### src/rtl/cpu_ops_pkg.sv
// Op codes and decode helpers shared by the decoder, the forwarding unit and the hazard/stall unit.
// Also carries the hazard/stall unit's FSM state type.
package cpu_ops_pkg;

  localparam logic [3:0] OP_OR   = 4'b0000;
  localparam logic [3:0] OP_AND  = 4'b0001;
  localparam logic [3:0] OP_ADD  = 4'b0010;
  localparam logic [3:0] OP_SUB  = 4'b0011;
  localparam logic [3:0] OP_MUL  = 4'b0100;
  localparam logic [3:0] OP_ADDI = 4'b0101;
  localparam logic [3:0] OP_LW   = 4'b0110;
  localparam logic [3:0] OP_SW   = 4'b0111;
  localparam logic [3:0] OP_BEQ  = 4'b1000;

  typedef enum logic {
    ST_RUN      = 1'b0,
    ST_MUL_BUSY = 1'b1
  } hsu_state_e;

  // addi and lw read rs1 only; op codes 1001-1111 read nothing.
  function automatic logic uses_rs2(input logic [3:0] op);
    case (op)
      OP_OR, OP_AND, OP_ADD, OP_SUB, OP_MUL, OP_SW, OP_BEQ: return 1'b1;
      default:                                              return 1'b0;
    endcase
  endfunction

endpackage

### src/rtl/mul_busy_counter.sv
// Down-counter for the remaining extra EX cycles of a multi-cycle mul.
// The value is loaded on entry to the busy state, decremented while busy, and flagged at zero.
module mul_busy_counter #(
  parameter int W = 2
) (
  input  logic         clk_i,
  input  logic         rst_i,
  input  logic         load_i,
  input  logic [W-1:0] load_val_i,
  input  logic         dec_i,
  output logic [W-1:0] cnt_o,
  output logic         zero_o
);

  always_ff @(posedge clk_i) begin
    if (rst_i)
      cnt_o <= '0;
    else if (load_i)
      cnt_o <= load_val_i;
    else if (dec_i && (cnt_o != '0))
      cnt_o <= cnt_o - W'(1);
  end

  assign zero_o = (cnt_o == '0);

endmodule

### src/rtl/hazard_stall_unit.sv
// Stall/flush controller for hazards that forwarding cannot cover: lw->use, multi-cycle mul and
// taken-branch flush. It also keeps a wrapping count of cycles in which the PC is frozen.
module hazard_stall_unit
  import cpu_ops_pkg::*;
#(
  parameter int MUL_LATENCY = 3,
  parameter int CNT_W       = 32
) (
  input  logic             clk_i,
  input  logic             rst_i,
  input  logic [4:0]       IFID_RSaddr1_i,
  input  logic [4:0]       IFID_RSaddr2_i,
  input  logic [3:0]       IFID_control_i,
  input  logic [4:0]       IDEX_RDaddr_i,
  input  logic [3:0]       IDEX_control_i,
  input  logic             IDEX_valid_i,
  input  logic             branch_taken_i,
  output logic             PCWrite_o,
  output logic             IFIDWrite_o,
  output logic             IFID_flush_o,
  output logic             IDEX_bubble_o,
  output logic             IDEX_hold_o,
  output logic             EXMEM_bubble_o,
  output logic [CNT_W-1:0] stall_cycles_o,
  output hsu_state_e       state_dbg_o
);

  localparam int            MCW      = $clog2(MUL_LATENCY) + 1;
  localparam logic [MCW-1:0] MUL_LOAD = MCW'((MUL_LATENCY > 1) ? (MUL_LATENCY - 2) : 0);

  hsu_state_e     state, next_state;
  logic           mul_hit, load_use;
  logic           cnt_load, cnt_dec, cnt_zero;
  logic [MCW-1:0] mul_cnt;

  // IDEX_valid_i qualifies the ID/EX fields: a bubble (valid=0) never creates a hazard.
  assign mul_hit  = IDEX_valid_i && (IDEX_control_i == OP_MUL) && (MUL_LATENCY > 1);
  assign load_use = IDEX_valid_i && (IDEX_control_i == OP_LW) && (IDEX_RDaddr_i != 5'd0) &&
                    ((IDEX_RDaddr_i == IFID_RSaddr1_i) ||
                     (uses_rs2(IFID_control_i) && (IDEX_RDaddr_i == IFID_RSaddr2_i)));

  mul_busy_counter #(.W(MCW)) u_mul_cnt (
    .clk_i      (clk_i),
    .rst_i      (rst_i),
    .load_i     (cnt_load),
    .load_val_i (MUL_LOAD),
    .dec_i      (cnt_dec),
    .cnt_o      (mul_cnt),
    .zero_o     (cnt_zero)
  );

  always_comb begin
    PCWrite_o      = 1'b1;
    IFIDWrite_o    = 1'b1;
    IFID_flush_o   = 1'b0;
    IDEX_bubble_o  = 1'b0;
    IDEX_hold_o    = 1'b0;
    EXMEM_bubble_o = 1'b0;
    next_state     = state;
    cnt_load       = 1'b0;
    cnt_dec        = 1'b0;
    if (rst_i) begin
      next_state = ST_RUN;
    end else begin
      case (state)
        ST_RUN: begin
          if (mul_hit) begin
            PCWrite_o      = 1'b0;
            IFIDWrite_o    = 1'b0;
            IDEX_hold_o    = 1'b1;
            EXMEM_bubble_o = 1'b1;
            cnt_load       = 1'b1;
            next_state     = ST_MUL_BUSY;
          end else if (load_use) begin
            PCWrite_o     = 1'b0;
            IFIDWrite_o   = 1'b0;
            IDEX_bubble_o = 1'b1;
          end else if (branch_taken_i) begin
            IFID_flush_o = 1'b1;
          end
        end
        ST_MUL_BUSY: begin
          // At zero the held mul leaves EX now; it is not re-detected as a new mul.
          if (!cnt_zero) begin
            PCWrite_o      = 1'b0;
            IFIDWrite_o    = 1'b0;
            IDEX_hold_o    = 1'b1;
            EXMEM_bubble_o = 1'b1;
            cnt_dec        = 1'b1;
          end else begin
            next_state = ST_RUN;
          end
        end
        default: next_state = ST_RUN;
      endcase
    end
  end

  always_ff @(posedge clk_i) begin
    if (rst_i) begin
      state          <= ST_RUN;
      stall_cycles_o <= '0;
    end else begin
      state <= next_state;
      if (!PCWrite_o)
        stall_cycles_o <= stall_cycles_o + CNT_W'(1);
    end
  end

  assign state_dbg_o = state;

endmodule

### config.mk
export PLATFORM = ihp-sg13g2
export DESIGN_NAME = hazard_stall_unit
export DESIGN_NICKNAME = d
export VERILOG_FILES = /design/src/rtl/cpu_ops_pkg.sv /design/src/rtl/mul_busy_counter.sv /design/src/rtl/hazard_stall_unit.sv
export SDC_FILE = /design/constraint.sdc
export NUM_CORES = 1
export LEC_CHECK = 0
export ABC_AREA = 1
export BUFFER_PORTS_ARGS = -buffer_cell sg13g2_buf_2
export CORE_ASPECT_RATIO = 1.25
export CORE_UTILIZATION = 39
export CTS_BUF_LIST = sg13g2_buf_4 sg13g2_buf_8
export CTS_CLUSTER_DIAMETER = 150
export DETAILED_ROUTE_END_ITERATION = 12
export GPL_ROUTABILITY_DRIVEN = 0
export PLACE_DENSITY_LB_ADDON = 0.08
export RECOVER_POWER = 25
export REMOVE_ABC_BUFFERS = 1
export SYNTH_ARGS = -nofsm -noshare
export SYNTH_HDL_FRONTEND = slang
export SYNTH_SLANG_ARGS = --single-unit
### constraint.sdc
create_clock -name clk_i -period 3.8 [get_ports clk_i]
set_input_delay 0.76 -clock clk_i [delete_from_list [all_inputs] [get_ports clk_i]]
set_output_delay 0.76 -clock clk_i [all_outputs]
set_load 0.005 [all_outputs]
# [Yosys cells after proc, flatten, opt, wreduce, memory -nomap -nowiden]
# Cells that the tools add are included.
[word_totals] elab_cells=56 ff_bits=36
[classes] n_mux=25 bitwise_logic=1 eq_ne=10 n_reduce_logical=14 n_addsub=2
[ops] cell="$add A32 B1 Y32 const B" count=1
[ops] cell="$mux W1" count=23
[ops] cell="$eq A4 B3 Y1 const B" count=4
[ops] cell="$eq A5 B5 Y1" count=2
[ops] cell="$eq A4 B2 Y1 const B" count=2
[ops] cell="$reduce_or A7 Y1" count=1
[ops] cell="$logic_and A1 B1 Y1" count=6
[ops] cell="$reduce_bool A5 Y1" count=1
[ops] cell="$eq A4 B1 Y1 const B" count=1
[ops] cell="$eq A4 B4 Y1 const B" count=1
[ops] cell="$logic_not A4 Y1" count=1
[ops] cell="$pmux W1 S2" count=2
[ops] cell="$logic_not A3 Y1" count=1
[ops] cell="$reduce_bool A3 Y1" count=1
[ops] cell="$sub A3 B1 Y3 const B" count=1
[ops] cell="$reduce_bool A2 Y1" count=1
[ops] cell="$reduce_or A2 Y1" count=1
[ops] cell="$logic_or A1 B1 Y1" count=1
[ops] cell="$not A1 Y1" count=1

# [Longest topological paths before layout]
[depth] ltp_word=10 ltp_mapped=17

# [Modules after synthesis]
# A second synthesis with hierarchy kept.
[unflattened] cells_unflattened=268 area_unflattened_um2=3723.1
[by_module_without_submodules] mod="hazard_stall_unit" area_each_um2=3349.4 seq_area_each_um2=1616.6 n_inst=1 cells_per_inst=238
[by_module_without_submodules] mod="mul_busy_counter" area_each_um2=373.8 seq_area_each_um2=147.0 n_inst=1 cells_per_inst=30

# [Worst setup path before layout]
# OpenSTA, ideal clock, no wires.
[synth_timing] kind="input port to flip-flop" startpoint="input port IDEX_RDaddr_i[1]" endpoint="register stall_cycles_o[31]" path_slack_ns=1.538 cell_stages=16 arrival_ns=2.143 setup_time_ns=0.119 path_cell_list="xnor2_1 nand2_1 nor2_2 nand3_1 nand2_1 nand2_2 nand2_2 nand4_1 nor3_2 nand3_1 nor3_2 nand3_1 nor3_2 nand2_2 nand2b_2 nor2b_2"
[synth_between] elab_chain_cells=8 elab_cells_between_ends=11 classes_between="eq/ne: 2; mux: 4; reduce/logical: 5"
[synth_lines] item="start, declared" line="hazard_stall_unit.sv:14" text="input logic [4:0] IDEX_RDaddr_i,"
[synth_lines] item="$eq A5 B5 Y1" line="hazard_stall_unit.sv:40" text="(uses_rs2(IFID_control_i) && (IDEX_RDaddr_i == IFID_RSaddr2_i)));"
[synth_lines] item="$logic_and A1 B1 Y1" line="hazard_stall_unit.sv:40"
[synth_lines] item="$logic_or A1 B1 Y1" line="hazard_stall_unit.sv:39" text="((IDEX_RDaddr_i == IFID_RSaddr1_i) ||"
[synth_lines] item="$logic_and A1 B1 Y1 (*)" line="hazard_stall_unit.sv:38" text="assign load_use = IDEX_valid_i && (IDEX_control_i == OP_LW) && (IDEX_RDaddr_i != 5'd0) &&"
[synth_lines] item="$mux W1 (*)" line="hazard_stall_unit.sv:74" text="end else if (load_use) begin"
[synth_lines] item="$mux W1 (*)" line="hazard_stall_unit.sv:67" text="if (mul_hit) begin"
[synth_lines] item="$pmux W1 S2 (*)" line="hazard_stall_unit.sv:65" text="case (state)"
[synth_lines] item="$mux W1 (*)" line="hazard_stall_unit.sv:62" text="if (rst_i) begin"
[synth_lines] item="end signal, assigned" line="hazard_stall_unit.sv:106" text="stall_cycles_o <= stall_cycles_o + CNT_W'(1);"
[synth_lines] item="end, declared" line="hazard_stall_unit.sv:24" text="output logic [CNT_W-1:0] stall_cycles_o,"
# Every way passes the cells marked *; elsewhere a longest branch is shown, timed or not.
# A chain may end at the register's enable or synchronous reset.

# [Final worst setup path]
[layout_timing] startpoint="input port IDEX_RDaddr_i[1]" endpoint="output port PCWrite_o"
[layout_between] elab_chain_cells=8 elab_cells_between_ends=11 classes_between="eq/ne: 2; mux: 4; reduce/logical: 5"
[layout_lines] item="$eq A5 B5 Y1" line="hazard_stall_unit.sv:40"
[layout_lines] item="$logic_and A1 B1 Y1" line="hazard_stall_unit.sv:40"
[layout_lines] item="$logic_or A1 B1 Y1" line="hazard_stall_unit.sv:39"
[layout_lines] item="$logic_and A1 B1 Y1 (*)" line="hazard_stall_unit.sv:38"
[layout_lines] item="$mux W1 (*)" line="hazard_stall_unit.sv:74"
[layout_lines] item="$mux W1 (*)" line="hazard_stall_unit.sv:67"
[layout_lines] item="$pmux W1 S2 (*)" line="hazard_stall_unit.sv:65"
[layout_lines] item="$mux W1 (*)" line="hazard_stall_unit.sv:62"
[layout_lines] item="end, declared" line="hazard_stall_unit.sv:18" text="output logic PCWrite_o,"
# Marks and branches as above.

==> impl_metrics.ini <==
[clock_tree]
post-cts-setup-buffer-count = 0
hold_buffers = 0
cts_tree = built
cts_resized = 0
cts_sinks = 36
clock-root-buffer = buf_4
clock_latency_ns = 0.22
clk_path_buf_depth = 2
numCtsBuffers = 9
clk_pin_slew_worst_paths_ns = 0.04
htreeDepth = 3

[critical_path]
crit_path_start_kind = input port
crit_path_end_kind = primary output
cp_num_buf_inv = 2
cp.arrival_ns = 1.65
critPathSlowestCell = nand2_1
critPathKind = in -> out
critical_path.top_delay_family = simple AND/OR/NAND/NOR gates
crit_required_ns = 3.04
cp_common_cell = nand2_1
cp_max_fo = 8
cpPeakStageDelay_ns = 0.20
path_cells = buf_2, xnor2_1, nand2_1, nor2_2, nand3_1, nand2_1, nand2_2, nand2_2, nand2_1, buf_2

[timing]
relSlewSlack = 0.887
setup_viol_count_final = 0
rsz0062_at_grt = no
clock.fmax_mhz = 415
timing.final.crit_share = 0.634
slew_violations = 0
drv_fanout = 0
fin_hold_ws_ns = 0.288
tightest_slew_ns = 0.283
finalSetupTns_ns = 0
period_needed_ns = 2.41
fin_worst_skew_ns = 0.00521
hold_viol = 0

[run_status]
status = finished, final reports clean

[global_routing]
grt_pass1_vias = 1756
antenna_found_initial = 0
grt_max_degree = 9
grt_util_all_layers = 0.0569
grt.overflow.total = 0
grt_pass1_wl_um = 10700

[job]
cap_violations = 0

[power]
switching_share = 0.149
power_mw = 0.726
p_int_mw = 0.618
powerDensity_mw_per_mm2 = 161
p_seq_frac = 0.707
pwr-share-clk = 0.244
irDropWorstVdd_v = 0.00122
power_switching_mw = 0.108
combinationalPowerShare = 0.049
cellLeakagePower_nw = 292

[finish]
finalNetCount = 388
fillers = 582
antenna_cells = 0
area_delta_synth_final_pct = 25.8
drive_above_1_share = 0.193

[die]
nWellTaps = 0
io_pins = 66
dieArea_sq_mm = 0.0172
die-height_um = 142
rows = 28
dieWidth_um = 121
initial_core_util = 0.398
core-area_sq_mm = 0.00904

[detailed_routing]
viasPerCell = 4.88
wl_per_cell_um = 18.8
drc = 0
route.antenna.remaining_nets = 0
finalWirelength_um = 6810
route.vias.total = 1772
first_pass_iters = 4
drtIter0Drc = 73

[synthesis]
synth_seq_area_share = 0.490
ys.flop_type = dfrbpq_1
yosys.cell_types.count = 29
avgSynthCellArea_sq_um = 14.3
ys_seq_elements = 36
yosys_warnings = 1
netlist_instances = 252
syn-cell-area_sq_mm = 0.00360

[worst_hold_path]
hp-class = reg -> reg

[place]
port_buffers = 65
hpwl_um = 5730
-- sequential cells by signal, indices dropped and copies added (netlist names) --
name and count:
stall_cycles_o 32, u_mul_cnt.cnt_o 3, state_dbg_o 1
-- stage by stage --
| stage | util | cell area (sq um) | setup slack, ns | cells |
|---|---|---|---|---|
| floorplan | - | 3780 | 1.54 | 280 |
| global placement | 0.487 | 4400 | 1.24 | 350 |
| detailed placement | 0.487 | 4400 | 1.19 | 350 |
| CTS | 0.504 | 4550 | 1.39 | 363 |
| global route | 0.500 | 4520 | 1.27 | 363 |
| finish | 0.500 | 4520 | 1.39 | 363 |
-- final timing paths --
kind	from	end	slack [ns]	cells after the start
hold / removal	u_mul_cnt.cnt_o[2]	u_mul_cnt.cnt_o[2]	0.29	2
hold reg to reg	u_mul_cnt.cnt_o[2]	u_mul_cnt.cnt_o[2]	0.29	2
setup reg to reg	stall_cycles_o[11]	stall_cycles_o[31]	1.82	13
setup / recovery	IDEX_RDaddr_i[1]	PCWrite_o	1.39	10
-- worst reg2reg max path, delay by kind of cell (launching register included) --
kind	cells	stage delay (ns)
DFF	1	0.22
and+or+nand+nor	13	1.67
-- cell usage after synthesis, types with 2 or more instances --
cell | count | area share
a21oi_1 | 11 | 0.028
and3_1 | 3 | 0.011
buf_1 | 5 | 0.010
dfrbpq_1 | 36 | 0.49
inv_1 | 39 | 0.059
nand2_1 | 18 | 0.036
nand2_2 | 3 | 0.0091
nand2b_1 | 2 | 0.0050
nand3_1 | 10 | 0.025
nand4_1 | 3 | 0.0091
nor2_1 | 48 | 0.097
nor2_2 | 2 | 0.0061
nor2b_1 | 8 | 0.020
nor3_1 | 35 | 0.088
nor3_2 | 3 | 0.014
nor4_1 | 2 | 0.0061
o21ai_1 | 6 | 0.015
xnor2_1 | 3 | 0.012
xor2_1 | 5 | 0.020
-- logic make-up (layout without fill, tap and decap cells) --
group | count (synthesis) | after routing | synth area share
AO/OA/AOI/OAI | 18 | 18 | 0.0469
flip-flops | 36 | 36 | 0.490
buffers and inverters | 47 | 123 | 0.0817
XOR/XNOR | 8 | 8 | 0.0323
other | 1 | 36 | 0.00202
AND/OR/NAND/NOR | 142 | 142 | 0.347
-- cells in the final DEF, fill, tap and decap left out, drive strengths merged --
cell    netlist  routed
a21oi        11      11
and3          3       3
nand4         3       3
nand3b        1       1
or2           1       1
nor4          3       3
dfrbpq       36      36
nor2         50      50
inv          40      44
nand2        21      21
tiehi         1      36
xor2          5       5
nor2b         9       9
buf           7      79
xnor2         3       3
nand2b        3       3
o21ai         6       6
nor3         38      38
nand3        10      10
a221oi        1       1
-- layout make-up --
class | count | area (sq um) | share of cell area
sequential | 36 | 1760 | 0.390
multi-input combinational | 168 | 1530 | 0.339
timing repair buffer | 70 | 595 | 0.132
tie | 36 | 261 | 0.0578
inverter | 40 | 220 | 0.0485
clock buffer | 9 | 131 | 0.0289
clock inverter | 4 | 21.8 | 0.00481
-- power by group through the flow --
stage | sequential [mW] | combinational [mW] | clock [mW]
detailed placement | 0.520 | 0.0358 | 0
floorplan | 0.519 | 0.0169 | 0
finish | 0.513 | 0.0359 | 0.177
global placement | 0.520 | 0.0355 | 0
CTS | 0.513 | 0.0360 | 0.186
global route | 0.513 | 0.0407 | 0.202
-- metal layers --
| layer | vias to the layer above | part of all wire | routed length [um] | track usage |
|---|---|---|---|---|
| Metal1 | 1025 | - | - | - |
| Metal2 | 732 | 0.54 | 3660 | 0.142 |
| Metal3 | 15 | 0.45 | 3060 | 0.0907 |
| Metal4 | 0 | 0.013 | 86 | 0 |
| Metal5 | - | 0 | 0 | 0 |
(Power assumes the default switching activity.)
